**config.mk**
```make
export PLATFORM = asap7
export DESIGN_NAME = instruction_fetch
export DESIGN_NICKNAME = d
export VERILOG_FILES = /design/src/rtl/cpu_pkg.sv /design/src/rtl/program_counter.sv /design/src/rtl/instruction_fetch.sv
export SDC_FILE = /design/constraint.sdc
export NUM_CORES = 1
export LEC_CHECK = 0
export BUFFER_PORTS_ARGS = -buffer_cell BUFx2_ASAP7_75t_R
export CAP_MARGIN = 25
export CORE_AREA = 1 1 17.2 17.4
export CORNER = BC
export CTS_BUF_LIST = BUFx8_ASAP7_75t_R
export DETAILED_ROUTE_END_ITERATION = 16
export DIE_AREA = 0 0 18.2 18.4
export HOLD_SLACK_MARGIN = 15.0
export PLACE_DENSITY = 0.66
export RECOVER_POWER = 50
export SYNTH_ARGS = -nofsm -noshare
export SYNTH_HDL_FRONTEND = slang
export SYNTH_SLANG_ARGS = --single-unit
```
**constraint.sdc**
```tcl
# times in ps, capacitances in fF
create_clock -name clock -period 320 [get_ports clock]
set_clock_uncertainty 15 [all_clocks]
set_input_delay 0 -clock clock [delete_from_list [all_inputs] [get_ports clock]]
set_output_delay 0 -clock clock [all_outputs]
set_load 1 [all_outputs]
```
**src/rtl/cpu_pkg.sv**
```systemverilog
// Shared CPU definitions: PC update selector, fetch FSM states and the
// next-PC arithmetic used by both the fetch unit and the branch logic.
package cpu_pkg;

   typedef enum logic [1:0] {
      PC_HOLD  = 2'b00,
      PC_PLUS4 = 2'b01,
      PC_JUMP  = 2'b10,
      PC_IN    = 2'b11
   } pc_sel_e;

   typedef enum logic [1:0] {
      ST_IDLE = 2'b00,
      ST_REQ  = 2'b01,
      ST_DONE = 2'b10
   } fetch_state_e;

   // Next PC for a given selector; word offset is scaled to bytes, all modulo 2^32
   function automatic logic [31:0] next_pc(input logic [31:0] pc,
                                           input pc_sel_e     sel,
                                           input logic [31:0] k,
                                           input logic [31:0] pc_in);
      logic [31:0] res;
      case (sel)
         PC_HOLD:  res = pc;
         PC_PLUS4: res = pc + 32'd4;
         PC_JUMP:  res = pc + (k << 2);
         PC_IN:    res = pc_in;
         default:  res = pc;
      endcase
      return res;
   endfunction

endpackage

```
**src/rtl/program_counter.sv**
```systemverilog
// Program counter register with next-PC selection. pc_next_o exposes the
// value that will be committed so a same-cycle fetch can use it.
module program_counter
   import cpu_pkg::*;
#(
   parameter logic [31:0] RESET_PC = 32'h0000_0000
)(
   input  logic        clk_i,
   input  logic        rst_ni,
   input  logic        load_en_i,
   input  logic [1:0]  pc_sel_i,
   input  logic [31:0] pc_k_i,
   input  logic [31:0] pc_in_i,
   output logic [31:0] pc_o,
   output logic [31:0] pc_next_o,
   output logic [31:0] pc_plus4_o
);

   logic [31:0] pc_q;
   logic [31:0] pc_d;

   // Select the next PC; only a committed load changes it
   always_comb begin
      pc_d = pc_q;
      if (load_en_i) begin
         pc_d = next_pc(pc_q, pc_sel_e'(pc_sel_i), pc_k_i, pc_in_i);
      end else begin
         pc_d = pc_q;
      end
   end

   // PC register
   always_ff @(posedge clk_i or negedge rst_ni) begin
      if (!rst_ni) begin
         pc_q <= RESET_PC;
      end else begin
         pc_q <= pc_d;
      end
   end

   assign pc_o       = pc_q;
   assign pc_next_o  = pc_d;
   assign pc_plus4_o = pc_q + 32'd4;

endmodule

```
**src/rtl/instruction_fetch.sv**
```systemverilog
// Instruction fetch unit: IDLE/REQ/DONE handshake with instruction memory,
// ack timeout, misalignment detection, instruction register and PC.
module instruction_fetch
   import cpu_pkg::*;
#(
   parameter logic [31:0] RESET_PC = 32'h0000_0000,
   parameter int          TIMEOUT  = 15
)(
   input  logic        clock,
   input  logic        reset,
   input  logic [1:0]  pc_sel,
   input  logic [31:0] pc_k,
   input  logic [31:0] pc_in,
   input  logic        pc_load,
   input  logic        fetch_start,
   output logic        imem_req,
   output logic [31:0] imem_addr,
   input  logic        imem_ack,
   input  logic [31:0] imem_rdata,
   output logic [31:0] IR,
   output logic        ir_valid,
   output logic [31:0] pc,
   output logic [31:0] pc_plus4,
   output logic        busy,
   output logic        fetch_err
);

   localparam int CNT_W = $clog2(TIMEOUT + 1);

   fetch_state_e     state_q, state_d;
   logic [CNT_W-1:0] cnt_q, cnt_d;
   logic [31:0]      ir_q, ir_d;
   logic             err_q, err_d;
   logic [31:0]      pc_next_s;
   logic             idle_s;
   logic             aligned_s;
   logic             timeout_s;

   assign idle_s    = (state_q == ST_IDLE);
   // Alignment is judged on the PC the fetch will actually use
   assign aligned_s = (pc_next_s[1:0] == 2'b00);
   assign timeout_s = ((cnt_q + CNT_W'(1)) == CNT_W'(TIMEOUT));

   program_counter #(
      .RESET_PC (RESET_PC)
   ) u_pc (
      .clk_i      (clock),
      .rst_ni     (reset),
      .load_en_i  (pc_load && idle_s),
      .pc_sel_i   (pc_sel),
      .pc_k_i     (pc_k),
      .pc_in_i    (pc_in),
      .pc_o       (pc),
      .pc_next_o  (pc_next_s),
      .pc_plus4_o (pc_plus4)
   );

   // FSM state register
   always_ff @(posedge clock or negedge reset) begin
      if (!reset) begin
         state_q <= ST_IDLE;
      end else begin
         state_q <= state_d;
      end
   end

   // FSM next-state: ack wins over timeout in the final wait cycle
   always_comb begin
      state_d = state_q;
      case (state_q)
         ST_IDLE: begin
            if (fetch_start && aligned_s) state_d = ST_REQ;
            else                          state_d = ST_IDLE;
         end
         ST_REQ: begin
            if (imem_ack)       state_d = ST_DONE;
            else if (timeout_s) state_d = ST_IDLE;
            else                state_d = ST_REQ;
         end
         ST_DONE: state_d = ST_IDLE;
         default: state_d = ST_IDLE;
      endcase
   end

   // FSM outputs decoded from the registered state
   always_comb begin
      imem_req  = (state_q == ST_REQ);
      imem_addr = 32'h0000_0000;
      if (state_q == ST_REQ) imem_addr = pc;
      else                   imem_addr = 32'h0000_0000;
      ir_valid  = (state_q == ST_DONE);
      busy      = (state_q != ST_IDLE);
   end

   // Wait counter, instruction register and sticky error next values
   always_comb begin
      cnt_d = {CNT_W{1'b0}};
      ir_d  = ir_q;
      err_d = err_q;
      case (state_q)
         ST_IDLE: begin
            if (fetch_start) err_d = !aligned_s;
            else             err_d = err_q;
         end
         ST_REQ: begin
            if (imem_ack) begin
               ir_d = imem_rdata;
            end else begin
               cnt_d = cnt_q + CNT_W'(1);
               if (timeout_s) err_d = 1'b1;
               else           err_d = err_q;
            end
         end
         ST_DONE: cnt_d = {CNT_W{1'b0}};
         default: cnt_d = {CNT_W{1'b0}};
      endcase
   end

   // Datapath registers
   always_ff @(posedge clock or negedge reset) begin
      if (!reset) begin
         cnt_q <= {CNT_W{1'b0}};
         ir_q  <= 32'h0000_0000;
         err_q <= 1'b0;
      end else begin
         cnt_q <= cnt_d;
         ir_q  <= ir_d;
         err_q <= err_d;
      end
   end

   assign IR        = ir_q;
   assign fetch_err = err_q;

endmodule

```
==> flow_summary.json, run 1 <==
{
  "multi_input_area_sq_um": 65.9,
  "synth_warnings": 1,
  "yosysSeqAreaShare_pct": 26.8,
  "first_global_vias": 9649,
  "power_density_nw_per_um2": 23900,
  "drtIter0Drc": 247,
  "cp_max_fo": 3,
  "hold_viol": 0,
  "drv_cap": 0,
  "place_inst": 1242,
  "ys_ff_latch": 71,
  "chipHeight_um": 18.4,
  "cp.arrival_ps": 339,
  "setup_viol": 2,
  "start_util_pct": 38.4,
  "first_pass_iters": 4,
  "die_x_um": 18.2,
  "wl_um": 3350,
  "ant_nets": 0,
  "final_area_sq_um": 154,
  "clock_latency_ps": 43,
  "max-vdd-ir-drop_v": 0.00796,
  "yosysUniqueCellTypes": 39,
  "gp_congestion": 0.588,
  "worst_slew_pin_slew_ps": 157,
  "port_buffers": 232,
  "avgViaCountPerCell": 6.69,
  "synth_top_cell_by_area": "DFFASRHQNx1",
  "syn_avg_cell_area_sq_um": 0.125,
  "crit_required_ps": 335,
  "holdPathEnd": "IR[3]",
  "reg2reg_depth": 10,
  "fin_ws_ps": -4.78,
  "synth.top_cells.by_area": "DFFASRHQNx1, XNOR2x2, AND2x2",
  "holdPathStages": 7,
  "cts_num_sinks": 71,
  "grt_max_degree": 40,
  "grt_use_total_pct": 11.5,
  "diodes": 0,
  "hold_class": "in -> reg",
  "core.rowCount": 60,
  "grt_pass1_wl_um": 4930,
  "cp-end-kind": "flip-flop",
  "clk_pin_slew_ps": 15,
  "syn_area_sq_um": 101,
  "vias": 10674,
  "drt_drc_violations_left": 0,
  "fill_cells": 1395,
  "hp-start": "imem_rdata[3]",
  "cts_buffers": 9,
  "register_area_sq_um": 26.9,
  "boundaryPins": 235,
  "r2r_end": "u_pc.pc_o[29]",
  "grt-ovfl-total": 0,
  "nets": 1575,
  "htreeDepth": 3,
  "area.growth.synth_to_final_pct": 52.7,
  "r2r_slack_ps": -5,
  "place_ws_ps": -8.09,
  "slew_headroom_pct": 51.1,
  "routedWlPerCell_um": 2.10,
  "cts_max_path_buffers": 2,
  "post-route-min-period_ps": 325,
  "synth_top_area_share_pct": 26.8,
  "drive_gt1_share_pct": 63.0,
  "status": "finished with violations",
  "core_area_sq_um": 262,
  "violations": "negative setup slack",
  "power.leakage_nw": 91.1,
  "placed_cell_area_sq_um": 126,
  "final_cells": 1596,
  "root_buffer": "BUFx8",
  "hpwl_um": 2300,
  "maxSlewViolCount": 0,
  "setup.worst_path.class": "reg -> reg",
  "dieArea_sq_um": 335,
  "rr_startpoint": "u_pc.pc_o[6]",
  "max_freq_mhz": 3080,
  "synth_cells": 803,
  "startpoint_type": "flip-flop",
  "fin_crit_sh_pct": 101,
  "cts_tree": "built",
  "rsz0062_at_grt": "yes"
}
[per-layer routing]
layer  GRT usage, %  wire [um]  up-vias
M4             5.17        478      120
M1                -          -     4052
M5             3.00        122        0
M2             25.0       1130     5687
M6                0          0        0
M3             23.1       1620      815
M7                0          0        -
[state kept, by name, summed over array words and instances, names as in the netlist]
| name | cells |
|---|---|
| fetch_err | 1 |
| u_pc.pc_o | 32 |
| cnt_q | 4 |
| IR | 32 |
| state_q | 2 |
[power breakdown]
part	leakage (nW)	total, mW	switching, mW	internal (mW)
Sequential	8.12	0.677	0.139	0.538
Combinational	81.0	2.68	1.16	1.51
Clock	1.93	0.308	0.155	0.153
Total	91.1	3.66	1.46	2.21
[worst max-delay path, stage by stage, from the launching register on]
cell,delay [ps]
DFFASRHQNx1,44
OR5x1,37
OR5x1,35
OR4x1,34
OR4x1,37
XNOR2x1,15
AOI221x1,16
AND2x2,22
OA211x2,26
AOI21x1,9
OA211x2,20
[stage by stage]
stage                     power [mW]  setup TNS, ps  hold WS [ps]  utilization (%)
after CTS                       3.56              0         -19.9             56.3
after floorplan                 2.37           -209         -31.9                -
after global placement          3.02          -4.50          1.35             48.3
after detailed placement        3.02          -15.8          1.46             48.3
final                           3.66          -5.01          14.0             58.7
after global routing            3.78          -32.5          13.8             58.7
[Yosys cell counts]
library cell,count
AND2x2,98
AO21x1,92
INVx1,91
DFFASRHQNx1,71
XNOR2x2,62
AND3x1,51
BUFx2,50
OA21x2,31
OAI21x1,20
OR2x2,20
OR3x1,20
AO221x1,19
NAND2x1,18
NOR2x1,18
AO32x1,16
MAJx2,16
AOI21x1,13
OA211x2,12
AO22x1,11
AOI221x1,9
OA31x2,9
OR4x1,9
XOR2x2,8
AOI22x1,7
OA22x2,7
AND4x1,5
AO31x2,3
OR5x1,3
AOI211x1,2
NAND3x1,2
XNOR2x1,2
AND2x4,1
AO211x2,1
BUFx3,1
FAx1,1
INVx2,1
NOR3x1,1
OA222x2,1
TIEHIx1,1
[repair_timing]
action,CTS,global route
pin swaps,5,25
endpoints found under the hold margin,103,40
gates resized for setup,1,9
setup endpoints to repair,8,12
hold buffers,253,80
gates cloned,0,0
setup buffers,2,9
[cell type report]
class                   instances  share of cell area [%]
flip-flops and latches         71                    17.5
inverters                      92                    2.63
clock buffers                  10                    1.14
repair buffers                638                    31.1
multi-input cells             588                    42.9
tie cells                      71                    2.02
well taps                     120                    2.28
clock inverters                 6                   0.351
[placed cells by master, fill, tap and decap left out, types with 8 or more instances in the layout]
| cell | Yosys | routed |
|---|---|---|
| AO32x1 | 16 | 15 |
| AOI21x1 | 13 | 13 |
| INVx1 | 91 | 91 |
| MAJx2 | 16 | 16 |
| OR3x1 | 20 | 19 |
| AOI221x1 | 9 | 9 |
| NAND2x1 | 18 | 18 |
| BUFx2 | 50 | 561 |
| TIEHIx1 | 1 | 71 |
| NOR2x1 | 18 | 18 |
| AO221x1 | 19 | 19 |
| OA211x2 | 12 | 12 |
| AND3x1 | 51 | 51 |
| AO22x1 | 11 | 10 |
| XNOR2x2 | 62 | 62 |
| AO21x1 | 92 | 89 |
| OA21x2 | 31 | 31 |
| OR2x2 | 20 | 20 |
| OR4x1 | 9 | 9 |
| OAI21x1 | 20 | 20 |
| DFFASRHQNx1 | 71 | 71 |
| OA31x2 | 9 | 9 |
| AND2x2 | 98 | 98 |
| BUFx8 | 0 | 10 |
| XOR2x2 | 8 | 8 |
| BUFx3 | 1 | 74 |
[how the worst max path moves through the flow]
stage / startpoint / endpoint / depth (start not counted)
CTS: u_pc.pc_o[2] / u_pc.pc_o[24] / 13
finish: u_pc.pc_o[6] / u_pc.pc_o[29] / 10
global placement: u_pc.pc_o[6] / u_pc.pc_o[29] / 10
detailed placement: u_pc.pc_o[6] / u_pc.pc_o[29] / 10
global route: u_pc.pc_o[3] / u_pc.pc_o[29] / 10
floorplan: u_pc.pc_o[2] / u_pc.pc_o[29] / 11
[cell families (layout without fill, tap and decap cells)]
family                     count (synthesis)  after routing  share of synthesized area [%]
xor gates and xnor gates                  72             72                           11.5
and+or+nand+nor                          246            246                           22.0
DFF                                       71             71                           26.8
adders and majority gates                 17             17                           2.29
buffers and inverters                    143            746                           7.73
other                                      1             71                         0.0435
AOI/OAI and AO/OA                        253            253                           29.7
Note: power is estimated with default switching activity, not from simulation.
==> run 2: changes to the inputs <==
- MAX_ROUTING_LAYER: default -> M5
==> flow_summary.json, run 2 (synthesized netlist as in run 1, its figures left out) <==
{
  "violations": "negative setup slack",
  "drtIter0Drc": 250,
  "routedWlPerCell_um": 2.13,
  "grtUsagem3_pct": 23.7,
  "avgViaCountPerCell": 6.75,
  "root_buffer": "BUFx8",
  "power_density_nw_per_um2": 23800,
  "use_m4_pct": 4.15,
  "ant_nets": 0,
  "gp_congestion": 0.652,
  "mostFrequentLayoutCell": "BUFx2",
  "wl_m4_um": 442,
  "power.leakage_nw": 90.6,
  "hold_class": "in -> reg",
  "fin_crit_sh_pct": 100,
  "cts_max_path_buffers": 2,
  "max_freq_mhz": 3110,
  "port_buffers": 232,
  "grt_pass1_wl_um": 4940,
  "slowest_stage": "DFFASRHQNx1",
  "drt_drc_violations_left": 0,
  "cts_tree": "built",
  "hold_ws_ps": 14.3,
  "startpoint_type": "flip-flop",
  "drv_cap": 0,
  "cp.arrival_ps": 333,
  "clock_latency_ps": 42,
  "vias": 10725,
  "htreeDepth": 3,
  "dieArea_sq_um": 335,
  "boundaryPins": 235,
  "maxSlewViolCount": 0,
  "placed_cell_area_sq_um": 126,
  "crit_end": "u_pc.pc_o[29]",
  "wl_um": 3380,
  "setup.worst_path.class": "reg -> reg",
  "hold_viol": 0,
  "worst_slew_pin_slew_ps": 149,
  "worstSetupStartpoint": "u_pc.pc_o[6]",
  "drive_gt1_share_pct": 62.6,
  "grt_max_degree": 40,
  "wl_m3_um": 1660,
  "diodes": 0,
  "final_area_sq_um": 153,
  "first_global_vias": 9761,
  "cts_num_sinks": 71,
  "max-vdd-ir-drop_v": 0.00798,
  "grt_use_total_pct": 15.1,
  "die_x_um": 18.2,
  "cp_max_fo": 3,
  "crit_required_ps": 332,
  "r2r_slack_ps": -1,
  "final_cell_mix": "BUFx2, AND2x2, INVx1",
  "r2r_end": "u_pc.pc_o[29]",
  "chipHeight_um": 18.4,
  "grtUsagem2_pct": 25.6,
  "hpwl_um": 2300,
  "reg2reg_depth": 10,
  "rsz0062_at_grt": "yes",
  "first_pass_iters": 4,
  "core_area_sq_um": 262,
  "area.growth.synth_to_final_pct": 52.1,
  "grt-ovfl-total": 0,
  "nets": 1568,
  "core.rowCount": 60,
  "rr_startpoint": "u_pc.pc_o[6]",
  "cts_buffers": 9,
  "clk_pin_slew_ps": 14,
  "setup_viol": 1,
  "slew_headroom_pct": 53.3,
  "m2_length_um": 1160,
  "path_cells": "OR5x1 -> OR5x1 -> OR4x1 -> OR4x1 -> XNOR2x1 -> AOI221x1 -> AND2x2 -> OA211x2 -> AOI21x1 -> OA211x2",
  "fin_ws_ps": -1.46,
  "grt_busiest_layer": "M2",
  "post-route-min-period_ps": 321,
  "status": "finished with violations",
  "start_util_pct": 38.4,
  "cpPeakStageDelay_ps": 45,
  "cp-end-kind": "flip-flop"
}
run 2: worst max-delay path: cells and delay by family, from the launching register on:
family / cells / cell delay (ps)
compound gates: 4 / 72
xor+xnor: 1 / 14
flops: 1 / 45
simple gates: 5 / 160
run 2: worst min-delay path by stage:
stage / from / to / slack, ps / cells after the start
2_1_floorplan: reset / IR[0] / -32 / 0
3_3_place_gp: imem_rdata[30] / IR[30] / 1 / 2
3_5_place_dp: imem_rdata[30] / IR[30] / 2 / 2
4_1_cts: pc_in[30] / u_pc.pc_o[30] / -18 / 4
5_1_grt: pc_k[19] / u_pc.pc_o[21] / 15 / 5
6_report: pc_k[2] / u_pc.pc_o[4] / 14 / 6
run 2: layer usage:
layer	share of wire, %	vias up
M2	34	5735
M4	13	133
M5	3.5	0
M7	0	-
M1	-	4037
M6	0	0
M3	49	820
run 2: power by group:
part / leakage (nW) / switching, mW / internal (mW)
combinational: 80.5 / 1.16 / 1.49
clock: 1.97 / 0.137 / 0.174
sequential: 8.12 / 0.140 / 0.539
run 2: layout make-up:
cell class	instances	area [sq um]
clock buffers	12	2.10
clock inverters	4	0.248
fillers	1371	109
inverters	92	4.04
multi-input cells	588	65.9
flip-flops and latches	71	26.9
well taps	120	3.50
tie cells	71	3.11
repair buffers	631	47.1
run 2: what timing repair did:
action | CTS | global route
gates resized for setup | 1 | 3
pin swaps | 7 | 8
hold buffers | 254 | 75
hold endpoints to repair | 103 | 36
setup endpoints to repair | 10 | 12
setup buffers | 4 | 4
run 2: per-stage QoR:
| step | total power, mW | utilization (%) | instances | worst slack, ps | setup TNS (ps) |
|---|---|---|---|---|---|
| 6_report | 3.64 | 58.5 | 1589 | -1.46 | -1.46 |
| 3_5_place_dp | 3.03 | 48.3 | 1241 | -9.51 | -20.4 |
| 3_3_place_gp | 3.02 | 48.3 | 1241 | -3.30 | -4.40 |
| 4_1_cts | 3.57 | 56.3 | 1514 | 0.0560 | 0 |
| 2_1_floorplan | 2.37 | - | 873 | -39.9 | -209 |
| 5_1_grt | 3.76 | 58.5 | 1589 | -5.56 | -9.50 |
==> run 3: changes to the inputs <==
- PLACE_DENSITY: 0.66 -> 0.63
- clock period: 320 -> 410 ps (I/O delays scaled with it)
==> flow_summary.json, run 3 (synthesized netlist as in run 1, its figures left out) <==
{
  "cp_max_fo": 7,
  "cts_tree": "built",
  "rsz0062_at_grt": "no",
  "vias": 10310,
  "crit_family": "simple AND/OR/NAND/NOR gates",
  "crit_required_ps": 422,
  "core_area_sq_um": 262,
  "crit_buf_inv": 2,
  "drv_cap": 0,
  "cts_num_sinks": 71,
  "wl_m4_um": 407,
  "cts_max_path_buffers": 2,
  "startpoint_type": "flip-flop",
  "fill_cells": 1463,
  "first_pass_iters": 4,
  "grt_max_degree": 44,
  "post-route-min-period_ps": 401,
  "grt_pass1_wl_um": 4760,
  "post_cts_resized": 0,
  "m2_length_um": 1170,
  "ant_nets": 0,
  "diodes": 0,
  "die_x_um": 18.2,
  "worst_slew_pin_slew_ps": 205,
  "power.leakage_nw": 84.8,
  "core.rowCount": 60,
  "placed_cell_area_sq_um": 121,
  "grt-ovfl-total": 0,
  "boundaryPins": 235,
  "wl_um": 3250,
  "fin_ws_ps": 8.65,
  "htreeDepth": 3,
  "cpPeakStageDelay_ps": 58,
  "avgViaCountPerCell": 6.73,
  "area.growth.synth_to_final_pct": 46.5,
  "power_density_nw_per_um2": 18500,
  "chipHeight_um": 18.4,
  "clk_pin_slew_ps": 16,
  "hold_viol": 0,
  "drt_drc_violations_left": 0,
  "setup_viol": 0,
  "setup.worst_path.class": "reg -> reg",
  "setup_tns_ps": 0,
  "hold_ws_ps": 14.7,
  "max_freq_mhz": 2490,
  "cp-end-kind": "flip-flop",
  "maxSlewViolCount": 0,
  "cts_buffers": 9,
  "fin_crit_sh_pct": 97.9,
  "drive_gt1_share_pct": 60.8,
  "port_buffers": 232,
  "place_ws_ps": 38.3,
  "start_util_pct": 38.4,
  "path_cells": "OR5x1 -> OR5x1 -> OR4x1 -> OR3x1 -> OR4x1 -> OAI21x1 -> AND2x4 -> AOI221x1 -> BUFx2 -> AO22x1 -> AOI21x1 -> BUFx2",
  "max-vdd-ir-drop_v": 0.00540,
  "wl_m3_um": 1580,
  "cp.arrival_ps": 414,
  "power.total_mw": 2.72,
  "mostFrequentLayoutCell": "BUFx2",
  "gp_congestion": 0.645,
  "hpwl_um": 2200,
  "drtIter0Drc": 263,
  "dieArea_sq_um": 335,
  "slew_headroom_pct": 36.0,
  "final_cell_mix": "BUFx2, AND2x2, INVx1, AO21x1",
  "root_buffer": "BUFx8",
  "status": "finished, final reports clean",
  "clock_latency_ps": 43,
  "slowest_stage": "DFFASRHQNx1",
  "nets": 1510,
  "routedWlPerCell_um": 2.13,
  "first_global_vias": 9272,
  "final_area_sq_um": 147,
  "hold_class": "in -> reg",
  "grt_use_total_pct": 14.5
}
run 3: cell count changes in the layout (fill, tap and decap cells not counted), sizes merged:
cell	change
BUF	-61
INV	+3
run 3: final cells by class:
type                    count  area [sq um]  share of cell area, %
tie cells                  71          3.11                   2.11
flip-flops and latches     71          26.9                   18.3
multi-input cells         588          65.8                   44.7
clock buffers               9          1.57                   1.07
inverters                  92          4.04                   2.74
clock inverters             7         0.569                  0.386
repair buffers            573          41.8                   28.4
well taps                 120          3.50                   2.37
run 3: worst paths after layout:
path / end / start / cells past startpoint / slack (ps)
max reg2reg: u_pc.pc_o[26] / u_pc.pc_o[2] / 12 / 9
max in group asynchronous: u_pc.pc_o[22] / reset / 6 / 313
min: u_pc.pc_o[30] / pc_sel[1] / 5 / 15
min in group asynchronous: IR[23] / reset / 6 / 23
max: u_pc.pc_o[26] / u_pc.pc_o[2] / 12 / 9
min reg2reg: fetch_err / fetch_err / 1 / 24
run 3: layer usage:
| metal | global-route usage (%) | vias up | share of wire (%) |
|---|---|---|---|
| M6 | - | 0 | 0 |
| M3 | 22.1 | 730 | 48 |
| M5 | 2.46 | 0 | 3.2 |
| M7 | - | - | 0 |
| M1 | - | 3922 | - |
| M4 | 4.69 | 120 | 13 |
| M2 | 25.0 | 5538 | 36 |
run 3: where the power goes:
group	internal, mW	total [mW]	switching (mW)
logic	1.09	1.95	0.859
registers	0.420	0.552	0.132
clock network	0.109	0.224	0.115
total	1.62	2.72	1.11
run 3: through the flow:
step | util (%) | cells
detailed placement | 46.3 | 1182
floorplan | - | 873
global route | 56.3 | 1531
global placement | 46.3 | 1182
CTS | 53.8 | 1440
finish | 56.3 | 1531
run 3: worst reg2reg max path, stage delays in order, from the launching register on:
cell         delay (ps)
DFFASRHQNx1          58
OR5x1                49
OR5x1                41
OR4x1                43
OR3x1                38
OR4x1                37
OAI21x1              13
AND2x4               17
AOI221x1             10
BUFx2                21
AO22x1               20
AOI21x1              10
BUFx2                14
run 3: what timing repair did:
item                      in CTS  in global routing
setup buffers                  0                  0
hold endpoints to repair     113                 48
hold buffers                 242                 91
